## src/rtl/fifo_rd_scheduler_pkg.sv

```systemverilog
`default_nettype none
// ============================================================================
// Module  : fifo_rd_scheduler_pkg
// Brief   : Shared FSM encoding, default parameters and helpers for the
//           FIFO read scheduler.
// Revision: 1.0 - initial release
// ============================================================================
package fifo_rd_scheduler_pkg;

  localparam int DEF_N_REQ      = 4;
  localparam int DEF_DATA_WIDTH = 64;
  localparam int DEF_CNT_WIDTH  = 16;

  typedef enum logic [1:0] {
    ST_IDLE    = 2'd0,
    ST_ASSERT  = 2'd1,
    ST_RELEASE = 2'd2,
    ST_SETTLE  = 2'd3
  } state_t;

  // Requester count never exceeds 8, so a fixed 8-bit one-hot covers all builds.
  function automatic logic [2:0] onehot_to_idx(input logic [7:0] oh);
    logic [2:0] idx;
    idx = '0;
    for (int i = 0; i < 8; i++) begin
      if (oh[i]) idx = 3'(i);
    end
    return idx;
  endfunction

endpackage
`default_nettype wire

```

## src/rtl/fifo_rd_scheduler_rr_arbiter.sv

```systemverilog
`default_nettype none
// ============================================================================
// Module  : rr_arbiter
// Brief   : Combinational round-robin arbiter; search begins at i_ptr.
// Revision: 1.0 - initial release
// ============================================================================
module rr_arbiter
  import fifo_rd_scheduler_pkg::*;
#(
  parameter int N_REQ = DEF_N_REQ,
  parameter int PTR_W = $clog2(DEF_N_REQ)
) (
  input  logic [N_REQ-1:0] i_req,
  input  logic [PTR_W-1:0] i_ptr,
  output logic [N_REQ-1:0] o_gnt
);

  logic             w_found;
  logic [PTR_W-1:0] w_idx;

  always_comb begin
    o_gnt   = '0;
    w_found = 1'b0;
    w_idx   = '0;
    for (int i = 0; i < N_REQ; i++) begin
      w_idx = PTR_W'((int'(i_ptr) + i) % N_REQ);
      if (!w_found && i_req[w_idx]) begin
        o_gnt[w_idx] = 1'b1;
        w_found      = 1'b1;
      end
    end
  end

endmodule
`default_nettype wire

```

## src/rtl/fifo_rd_scheduler.sv

```systemverilog
`default_nettype none
// ============================================================================
// Module  : fifo_rd_scheduler
// Brief   : Shares one FIFO read port among N_REQ requesters, one word per
//           four-cycle IDLE/ASSERT/RELEASE/SETTLE transaction.
// Revision: 1.0 - initial release
// ============================================================================
module fifo_rd_scheduler
  import fifo_rd_scheduler_pkg::*;
#(
  parameter int N_REQ      = DEF_N_REQ,
  parameter int DATA_WIDTH = DEF_DATA_WIDTH,
  parameter int CNT_WIDTH  = DEF_CNT_WIDTH
) (
  input  logic                  clk,
  input  logic                  rst_n,
  input  logic [N_REQ-1:0]      i_req,
  input  logic                  i_empty,
  input  logic [DATA_WIDTH-1:0] i_rd_data,
  output logic                  o_rd_line,
  output logic [N_REQ-1:0]      o_gnt,
  output logic                  o_valid,
  output logic [DATA_WIDTH-1:0] o_data,
  output logic [CNT_WIDTH-1:0]  o_served
);

  localparam int PTR_W = (N_REQ > 1) ? $clog2(N_REQ) : 1;

  state_t           r_state;
  state_t           w_state_next;
  logic             w_start;
  logic             w_capture;
  logic [PTR_W-1:0] r_ptr;
  logic [PTR_W-1:0] w_ptr_next;
  logic [N_REQ-1:0] w_arb_gnt;
  logic [N_REQ-1:0] r_winner;
  logic [2:0]       w_win_idx;

  rr_arbiter #(
    .N_REQ (N_REQ),
    .PTR_W (PTR_W)
  ) u_rr_arbiter (
    .i_req (i_req),
    .i_ptr (r_ptr),
    .o_gnt (w_arb_gnt)
  );

  assign w_win_idx  = onehot_to_idx(8'(r_winner));
  assign w_ptr_next = PTR_W'((int'(w_win_idx) + 1) % N_REQ);

  always_ff @(posedge clk or negedge rst_n) begin
    if (!rst_n) r_state <= ST_IDLE;
    else        r_state <= w_state_next;
  end

  always_comb begin
    w_state_next = r_state;
    w_start      = 1'b0;
    w_capture    = 1'b0;
    case (r_state)
      ST_IDLE: begin
        if (|i_req && !i_empty) begin
          w_start      = 1'b1;
          w_state_next = ST_ASSERT;
        end
      end
      ST_ASSERT: begin
        w_capture    = 1'b1;
        w_state_next = ST_RELEASE;
      end
      ST_RELEASE: w_state_next = ST_SETTLE;
      ST_SETTLE:  w_state_next = ST_IDLE;
      default:    w_state_next = ST_IDLE;
    endcase
  end

  // Every output is a flop so the FIFO read line cannot glitch; the ASSERT
  // edge captures the head word before the RELEASE falling edge retires it.
  always_ff @(posedge clk or negedge rst_n) begin
    if (!rst_n) begin
      o_rd_line <= 1'b0;
      o_gnt     <= '0;
      o_valid   <= 1'b0;
      o_data    <= '0;
      o_served  <= '0;
      r_ptr     <= '0;
      r_winner  <= '0;
    end else begin
      o_rd_line <= w_start;
      o_valid   <= w_capture;
      o_gnt     <= w_capture ? r_winner : '0;
      if (w_start) r_winner <= w_arb_gnt;
      if (w_capture) begin
        o_data <= i_rd_data;
        r_ptr  <= w_ptr_next;
        if (o_served != '1) o_served <= o_served + CNT_WIDTH'(1);
      end
    end
  end

endmodule
`default_nettype wire

```

## config.mk

```make
export PLATFORM = ihp-sg13g2
export DESIGN_NAME = fifo_rd_scheduler
export DESIGN_NICKNAME = d
export VERILOG_FILES = /design/src/rtl/fifo_rd_scheduler_pkg.sv /design/src/rtl/fifo_rd_scheduler_rr_arbiter.sv /design/src/rtl/fifo_rd_scheduler.sv
export SDC_FILE = /design/constraint.sdc
export NUM_CORES = 1
export LEC_CHECK = 0
export BUFFER_PORTS_ARGS = -buffer_cell sg13g2_buf_2
export CORE_UTILIZATION = 49
export CTS_BUF_LIST = sg13g2_buf_8 sg13g2_buf_16
export CTS_CLUSTER_DIAMETER = 80
export DETAILED_ROUTE_END_ITERATION = 10
export MAX_ROUTING_LAYER = Metal4
export PLACE_DENSITY_LB_ADDON = 0.3
export SYNTH_ARGS = -nofsm -noshare
export SYNTH_HDL_FRONTEND = slang
export SYNTH_SLANG_ARGS = --single-unit
```

## constraint.sdc

```tcl
create_clock -name clk -period 1.4 [get_ports clk]
set_input_delay 0.14 -clock clk [delete_from_list [all_inputs] [get_ports clk]]
set_output_delay 0.14 -clock clk [all_outputs]
set_load 0.03 [all_outputs]
```

==> results of run 1 <==
-- metal layers --
metal	vias up	track usage [%]	wire [µm]
Metal1	1433	-	-
Metal5	-	-	0
Metal2	1218	20.6	7580
Metal3	11	13.0	6250
Metal4	0	0	58
-- per-stage QoR --
step                hold WS, ns  power, mW
floorplan                 0.230       7.86
global placement          0.264       9.09
detailed placement        0.270       9.18
CTS                      0.0177       11.7
global route             0.0112       12.1
finish                   0.0361       11.6
-- registers in the layout, summed over array words and instances, names as in the netlist --
| name | count |
|---|---|
| o_served | 16 |
| o_rd_line | 1 |
| o_valid | 1 |
| r_ptr | 2 |
| r_state | 2 |
| o_gnt | 4 |
| o_data | 64 |
| r_winner | 4 |
-- synthesized netlist by cell type (all sizes together) (2+ instances only) --
cell type | number | share of area, %
nor2b | 4 | 0.53
inv | 10 | 0.79
or2 | 3 | 0.40
nor4 | 5 | 0.95
nand4 | 3 | 0.48
nor2 | 15 | 1.6
dfrbpq | 94 | 67
a21oi | 9 | 1.2
o21ai | 10 | 1.3
nand2 | 10 | 1.1
mux2 | 69 | 18
buf | 9 | 1.1
nor3 | 4 | 0.63
and2 | 5 | 0.66
a21o | 3 | 0.56
a22oi | 2 | 0.32
xor2 | 4 | 0.85
nand2b | 4 | 0.53
nand3 | 7 | 0.93
-- cell families (layout without fill, tap and decap cells) --
family                 count (synthesis)  in the layout  share of synthesized area [%]
AO/OA/AOI/OAI                         25             25                           3.59
XOR/XNOR                               5              5                           1.06
buffers and inverters                 19            219                           1.88
flip-flops                            94             94                           67.1
multiplexers                          69             69                           18.2
AND/OR/NAND/NOR                       62             62                           8.12
-- worst register-to-register path: stages, from the launching register on --
cell	delay [ns]
dfrbpq_1	0.22
nand2b_1	0.17
inv_1	0.20
buf_2	0.18
buf_2	0.17
mux2_1	0.19
-- power breakdown --
| part | total (mW) | switching [mW] | internal (mW) |
|---|---|---|---|
| Combinational | 3.48 | 1.91 | 1.57 |
| Sequential | 5.64 | 0.400 | 5.24 |
| Clock | 2.50 | 0.784 | 1.71 |
| Total | 11.6 | 3.10 | 8.53 |
-- worst max path at each step --
| stage | start | endpoint | slack, ns |
|---|---|---|---|
| 2_1_floorplan | o_served[3] | o_served[14] | 0.29 |
| 3_3_place_gp | r_state[0] | o_data[23] | 0.19 |
| 3_5_place_dp | r_state[0] | o_data[45] | 0.13 |
| 4_1_cts | r_state[0] | o_data[51] | 0.13 |
| 5_1_grt | r_state[0] | o_served[14] | 0.004 |
| 6_report | r_state[0] | o_data[49] | 0.15 |
-- layout by cell type, fill, tap and decap left out, types with 4 or more instances in the layout --
cell type	count
nor2b_1	4
mux2_1	69
buf_1	25
xor2_1	4
nor4_1	4
buf_16	16
nand3_1	7
a21oi_1	9
o21ai_1	10
dfrbpq_1	94
nand2_1	10
buf_2	165
and2_1	5
nor2_1	15
nand2b_1	4
inv_1	12
-- cell type report --
class / instances / share of cell area (%)
Sequential cell: 94 / 49.9
Multi-Input combinational cell: 161 / 23.1
Timing Repair Buffer: 190 / 18.2
Clock buffer: 17 / 8.12
Inverter: 10 / 0.590
Clock inverter: 2 / 0.118
==> flow_metrics.py, run 1 <==
metrics = {
    "min_path": {
        "holdPathStages": 2,
        "min_to": "o_data[37]",
        "hp-start": "i_rd_data[37]",
        "hp-class": "input pin to flop",
    },
    "clock_tree": {
        "cts_max_level": 4,
        "clkSinkCount": 94,
        "clock_path_buffers": 2,
        "hold_buffers": 0,
        "post_cts_resized": 0,
        "clk_root_buffer_cell": "buf_8",
        "clk_latency_ns": 0.29,
        "clkTransAtPathRegs_ns": 0.03,
        "cts_made_buffers": 17,
        "post-cts-setup-buffers": 0,
        "tritoncts": "done",
    },
    "setup_path": {
        "crit_fanout": 8,
        "crit_top_cell": "buf_2",
        "r2r_slack_ns": 0.15,
        "critPathBufInv": 3,
        "crit_cells": 5,
        "crit_family": "buffers and inverters",
        "arrival_ns": 1.42,
        "worstSetupPathType": "flop to flop",
        "start_kind": "flop",
        "rr_endpoint": "o_data[49]",
        "cp-end-kind": "flop",
        "critPathMaxStageDelay_ns": 0.22,
        "ff2ff_path_depth": 5,
        "worstPathRequired_ns": 1.57,
        "path_cells": "nand2b_1, inv_1, buf_2, buf_2, mux2_1",
        "cpMaxStageDelayCell": "dfrbpq_1",
        "rr_startpoint": "r_state[0]",
    },
    "timing": {
        "final_max_slew_viol_count": 0,
        "tns_ns": 0,
        "fmax_mhz": 800,
        "timing.final.hold_violations": 0,
        "finClkSkew_ns": 0.00303,
        "setup_ws_ns": 0.150,
        "slew_headroom_pct": 87.0,
        "setup_violations": 0,
        "rsz0062_at_grt": "no",
        "tightestPinTransition_ns": 0.326,
        "period_share_pct": 89.3,
        "drv_fanout": 1,
        "finalCriticalPeriod_ns": 1.25,
    },
    "synthesis": {
        "synth_warnings": 1,
        "synth_cells": 274,
        "synth.ff_latch_count": 94,
        "synthDistinctLibCells": 27,
        "ys_seq_area_share_pct": 67.1,
        "syn_nets": 345,
        "synth.avg_cell_area_um2": 25.0,
        "synth-main-ff-cell": "dfrbpq_1",
        "netlist_area_um2": 6860,
    },
    "run_status": {
        "status": "complete, but fails checks",
        "failed_checks": "max-fanout violations",
    },
    "placed_design": {
        "place_hpwl_um": 11100,
        "place_congestion": 0.668,
        "port-buffer-count": 156,
        "pre_cts_slack_ns": 0.130,
        "placed_area_um2": 8470,
        "placed_cells": 455,
    },
    "floorplanning": {
        "row_count": 30,
        "die_w_um": 153,
        "pin_count": 157,
        "initial_core_util_pct": 51.2,
        "tap_cells": 0,
        "die_h_um": 153,
        "die-area_um2": 23500,
        "core_area_um2": 13400,
    },
    "routing": {
        "wirelength_um": 13900,
        "wl_per_cell_um": 29.3,
        "vias_per_cell": 5.62,
        "ant_nets": 0,
        "drt-pass1-iter-count": 4,
        "vias": 2662,
        "route.detailed.drc": 0,
        "drt_iter0_markers": 100,
    },
    "global_routing": {
        "antenna_found_initial": 0,
        "grt_pass1_wl_um": 21200,
        "grt_util_all_layers_pct": 11.4,
        "overflow": 0,
        "grt_max_degree": 17,
        "grt_pass1_vias": 2925,
    },
    "cells_and_area": {
        "seqCellArea_um2": 4600,
        "antenna_cells": 0,
        "fin_util_pct": 68.9,
        "multi_input_area_um2": 2130,
        "final_cell_area_um2": 9230,
        "num-fill-cells": 554,
        "drive_above_1_share_pct": 38.8,
        "finalNonFillerCells": 474,
        "layout.nets": 545,
        "area_growth_pct": 34.5,
    },
    "power": {
        "leakage_nw": 345,
        "irDropWorstVdd_mv": 36.4,
        "power-per-cell-area_nw_per_um2": 1260,
    },
    "flow_run": {
        "cap_violations": 0,
    },
}
No activity file was read; power rests on OpenSTA's default activity.
==> run 2, diff against run 1 <==
--- a/config.mk
+++ b/config.mk
@@ -5,11 +5,12 @@
 export SDC_FILE = /design/constraint.sdc
 export NUM_CORES = 1
 export LEC_CHECK = 0
-export BUFFER_PORTS_ARGS = -buffer_cell sg13g2_buf_2
-export CORE_UTILIZATION = 49
+export CAP_MARGIN = 20
+export CORE_UTILIZATION = 60
 export CTS_BUF_LIST = sg13g2_buf_8 sg13g2_buf_16
 export CTS_CLUSTER_DIAMETER = 80
 export DETAILED_ROUTE_END_ITERATION = 10
+export DONT_BUFFER_PORTS = 1
 export MAX_ROUTING_LAYER = Metal4
 export PLACE_DENSITY_LB_ADDON = 0.3
 export SYNTH_ARGS = -nofsm -noshare
==> flow_metrics.py, run 2 (synthesized netlist as in run 1, its figures left out) <==
metrics = {
    "cells_and_area": {
        "drive_above_1_share_pct": 6.63,
        "regMostFlops": "o_data",
        "reg_top3": "o_data: 64 flops, o_served: 16 flops",
        "num-fill-cells": 313,
        "antenna_cells": 0,
        "layout_commonest_cell": "dfrbpq_1",
        "largest_reg_flops": 64,
        "layout.nets": 463,
        "fin_util_pct": 82.9,
        "final_cell_area_um2": 9020,
        "area_growth_pct": 31.4,
        "final_cell_mix": "94 x dfrbpq_1, 72 x dlygate4sd3_1, 69 x mux2_1",
    },
    "placed_design": {
        "place_hpwl_um": 9680,
        "placed_area_um2": 7050,
        "place_congestion": 0.630,
        "pre_cts_slack_ns": -0.103,
        "port-buffer-count": 0,
    },
    "floorplanning": {
        "die-area_um2": 20100,
        "die_h_um": 142,
        "initial_core_util_pct": 63.1,
        "row_count": 27,
        "core_area_um2": 10900,
        "pin_count": 157,
        "tap_cells": 0,
        "die_w_um": 142,
    },
    "global_routing": {
        "grt_util_all_layers_pct": 14.6,
        "overflow": 0,
        "grt_max_degree": 75,
        "grt_pass1_vias": 2703,
        "grt_pass1_wl_um": 22400,
        "antenna_found_initial": 0,
    },
    "setup_path": {
        "startpoint": "r_state[1]",
        "crit_top_cell": "buf_2",
        "rr_startpoint": "r_state[1]",
        "critPathMaxStageDelay_ns": 0.21,
        "arrival_ns": 1.48,
        "crit_family": "buffers and inverters",
        "path_cells": "nand2b_2, inv_2, buf_8, buf_1, buf_2, buf_2, mux2_1",
        "worstSetupPathType": "flop to flop",
        "start_kind": "flop",
        "critPathBufInv": 5,
        "worstPathRequired_ns": 1.57,
        "crit_fanout": 8,
        "cpMaxStageDelayCell": "dfrbpq_1",
        "cp-end-kind": "flop",
    },
    "clock_tree": {
        "clk_latency_ns": 0.29,
        "clk_root_buffer_cell": "buf_8",
        "post-cts-setup-buffers": 0,
        "cts_made_buffers": 17,
        "clkSinkCount": 94,
        "clock_path_buffers": 2,
        "tritoncts": "done",
        "clkTransAtPathRegs_ns": 0.03,
        "cts_max_level": 4,
    },
    "timing": {
        "rsz0062_at_grt": "no",
        "timing.final.hold_violations": 58,
        "finClkSkew_ns": 0.00248,
        "period_share_pct": 93.5,
        "setup_ws_ns": 0.0906,
        "finalCriticalPeriod_ns": 1.31,
        "slew_headroom_pct": 84.9,
        "final_max_slew_viol_count": 0,
        "fmax_mhz": 764,
        "holdWs_ns": -0.0337,
        "tns_ns": 0,
        "setup_violations": 0,
        "tightestPinTransition_ns": 0.378,
        "drv_fanout": 2,
    },
    "routing": {
        "ant_nets": 0,
        "drt-pass1-iter-count": 4,
        "wl_per_cell_um": 39.8,
        "route.detailed.drc": 0,
        "vias": 2571,
        "vias_per_cell": 6.56,
        "wirelength_um": 15600,
        "drt_iter0_markers": 173,
    },
    "power": {
        "leakage_nw": 216,
        "power-per-cell-area_nw_per_um2": 1240,
        "irDropWorstVdd_mv": 20.7,
    },
    "run_status": {
        "failed_checks": "negative hold slack, max-fanout violations",
        "status": "complete, but fails checks",
    },
    "flow_run": {
        "cap_violations": 0,
    },
    "min_path": {
        "hp-class": "input pin to asynchronous set/reset pin",
    },
}
-- run 2: cell types whose count changed in the layout (fill, tap and decap cells not counted), sizes merged --
cell         delta
buf           -154
dlygate4sd3    +72
-- run 2: worst paths after layout --
kind | end | slack, ns | depth (start not counted)
hold / removal | o_served[8] | -0.03 | 0
max in group asynchronous | o_served[13] | 0.55 | 3
setup reg to reg | o_data[15] | 0.09 | 7
hold reg to reg | o_gnt[0] | 0.27 | 1
min in group clk | r_winner[3] | 0.04 | 3
setup / recovery | o_data[15] | 0.09 | 7
-- run 2: power by group --
part	total, mW	switching [mW]	internal, mW
registers	6.74	1.49	5.25
logic	1.97	0.829	1.14
clock network	2.50	0.787	1.71
-- run 2: layout make-up --
type                    count  area (µm²)  share of cell area, %
repair buffers            108        1460                   16.2
inverters                  10        56.2                  0.624
flip-flops and latches     94        4600                   51.1
clock inverters             2        10.9                  0.121
multi-input cells         161        2130                   23.7
clock buffers              17         749                   8.31
-- run 2: routing by layer --
layer / wire [µm] / GRT usage, %
Metal2: 8770 / 27.8
Metal3: 6620 / 15.4
Metal4: 232 / 0.323
Metal5: 0 / -
-- run 2: what timing repair did --
| item | CTS | global route |
|---|---|---|
| setup endpoints to repair | 8 | 8 |
| endpoints found under the hold margin | 90 | 3 |
| hold buffers | 69 | 3 |
| resized for setup | 2 | 1 |
-- run 2: per-stage QoR --
step	power (mW)	hold WS, ns	cells
2_1_floorplan	7.86	0.230	274
3_3_place_gp	8.38	0.248	296
3_5_place_dp	8.46	0.254	298
4_1_cts	11.1	0.00219	386
5_1_grt	11.6	0.00796	392
6_report	11.2	-0.0337	392
==> run 3, diff against run 2 <==
--- a/config.mk
+++ b/config.mk
@@ -13,6 +13,7 @@
 export DONT_BUFFER_PORTS = 1
 export MAX_ROUTING_LAYER = Metal4
 export PLACE_DENSITY_LB_ADDON = 0.3
+export REMOVE_ABC_BUFFERS = 1
 export SYNTH_ARGS = -nofsm -noshare
 export SYNTH_HDL_FRONTEND = slang
 export SYNTH_SLANG_ARGS = --single-unit
==> flow_metrics.py, run 3 (synthesized netlist as in run 1, its figures left out) <==
metrics = {
    "run_status": {
        "status": "complete, but fails checks",
        "failed_checks": "negative hold slack, max-fanout violations",
    },
    "placed_design": {
        "place_hpwl_um": 9340,
        "port-buffer-count": 0,
        "placed_cells": 295,
        "pre_cts_slack_ns": 0.136,
        "placed_area_um2": 7020,
        "place_congestion": 0.640,
    },
    "floorplanning": {
        "row_count": 27,
        "tap_cells": 0,
        "pin_count": 157,
        "die_h_um": 142,
        "die-area_um2": 20100,
        "die_w_um": 142,
        "initial_core_util_pct": 63.1,
        "core_area_um2": 10900,
    },
    "timing": {
        "setup_ws_ns": 0.119,
        "setup_violations": 0,
        "tightestPinTransition_ns": 0.797,
        "slew_headroom_pct": 68.2,
        "final_max_slew_viol_count": 0,
        "finClkSkew_ns": 0.00358,
        "holdWs_ns": -0.0374,
        "tns_ns": 0,
        "drv_fanout": 3,
        "fmax_mhz": 781,
        "timing.final.hold_violations": 43,
        "period_share_pct": 91.5,
        "rsz0062_at_grt": "no",
        "finalCriticalPeriod_ns": 1.28,
    },
    "global_routing": {
        "overflow": 0,
        "grt_pass1_vias": 2705,
        "grt_pass1_wl_um": 22200,
        "grt_util_all_layers_pct": 14.1,
        "antenna_found_initial": 0,
        "grt_max_degree": 89,
    },
    "cells_and_area": {
        "fin_util_pct": 82.4,
        "regMostFlops": "o_data",
        "final_cell_area_um2": 8960,
        "layout_commonest_cell": "dfrbpq_1",
        "largest_reg_flops": 64,
        "antenna_cells": 0,
        "area_growth_pct": 30.5,
        "reg_top3": "o_data: 64 flops, o_served: 16 flops",
        "finalNonFillerCells": 386,
        "final_cell_mix": "94 x dfrbpq_1, 72 x dlygate4sd3_1, 69 x mux2_1",
        "drive_above_1_share_pct": 6.48,
        "num-fill-cells": 320,
        "layout.nets": 457,
    },
    "routing": {
        "ant_nets": 0,
        "route.detailed.drc": 0,
        "wirelength_um": 15100,
        "vias": 2518,
        "vias_per_cell": 6.52,
        "wl_per_cell_um": 39.0,
        "drt_iter0_markers": 212,
        "drt-pass1-iter-count": 4,
    },
    "clock_tree": {
        "post-cts-setup-buffers": 0,
        "tritoncts": "done",
        "cts_max_level": 4,
        "clkTransAtPathRegs_ns": 0.03,
        "clk_root_buffer_cell": "buf_8",
        "clock_path_buffers": 2,
        "clkSinkCount": 94,
        "cts_made_buffers": 17,
        "clk_latency_ns": 0.29,
    },
    "setup_path": {
        "worstSetupPathType": "flop to flop",
        "worstPathRequired_ns": 1.56,
        "cp-end-kind": "flop",
        "crit_family": "simple AND/OR/NAND/NOR gates",
        "critPathMaxStageDelay_ns": 0.28,
        "start_kind": "flop",
        "crit_fanout": 7,
        "cpMaxStageDelayCell": "dfrbpq_1",
        "arrival_ns": 1.44,
        "path_cells": "nand2_1, nor3_2, nand4_1, mux2_1",
        "critPathBufInv": 0,
    },
    "power": {
        "irDropWorstVdd_mv": 23.4,
        "power-per-cell-area_nw_per_um2": 1250,
        "leakage_nw": 215,
    },
    "flow_run": {
        "cap_violations": 0,
    },
    "min_path": {
        "hp-class": "input pin to asynchronous set/reset pin",
    },
}
## run 3: cell types whose count changed in the layout (fill, tap and decap cells not counted)
cell | before | now
buf_1 | 31 | 25
buf_4 | 0 | 1
buf_8 | 2 | 1
nand2b_1 | 3 | 4
nand2b_2 | 1 | 0
## run 3: stage by stage
stage	power (mW)	hold slack, ns
final	11.2	-0.0374
after global routing	11.6	0.00327
after CTS	11.1	0.000308
after detailed placement	8.42	0.250
after global placement	8.33	0.247
after floorplan	7.99	0.230
## run 3: power by group
group          switching, mW  internal [mW]
combinational          0.806           1.11
sequential              1.50           5.26
clock                  0.794           1.71
## run 3: final timing paths
check / slack, ns / endpoint / startpoint / cells past startpoint
worst min register to register: 0.27 / o_gnt[0] / r_winner[0] / 1
max in group asynchronous: 0.32 / o_served[2] / rst_n / 1
min in group clk: 0.05 / r_winner[3] / i_req[2] / 3
worst max register to register: 0.12 / o_served[14] / o_served[1] / 4
worst max-delay path: 0.12 / o_served[14] / o_served[1] / 4
worst min-delay path: -0.04 / o_served[3] / rst_n / 0
## run 3: worst reg2reg max path: cells and delay by family, from the launching register on
| family | cells | stage delay (ns) |
|---|---|---|
| DFF | 1 | 0.28 |
| and+or+nand+nor | 3 | 0.71 |
| muxes | 1 | 0.18 |
## run 3: area by class of cell
cell class	instances	area (µm²)	share of cell area [%]
clock buffers	17	749	8.37
clock inverters	2	10.9	0.122
inverters	10	56.2	0.628
multi-input cells	161	2130	23.8
flip-flops and latches	94	4600	51.4
repair buffers	102	1410	15.7
## run 3: repair_timing
item / 4_1_cts / 5_1_grt
hold buffers: 68 / 4
resized for setup: 0 / 1
setup endpoints to repair: 0 / 6
hold endpoints to repair: 75 / 6
## run 3: layer usage
metal | part of all wire (%) | track usage [%] | vias to the layer above | routed length [µm]
Metal1 | - | - | 1255 | -
Metal2 | 55 | 27.2 | 1213 | 8360
Metal3 | 43 | 14.9 | 50 | 6510
Metal4 | 1.3 | 0 | 0 | 199
Metal5 | 0 | - | - | 0
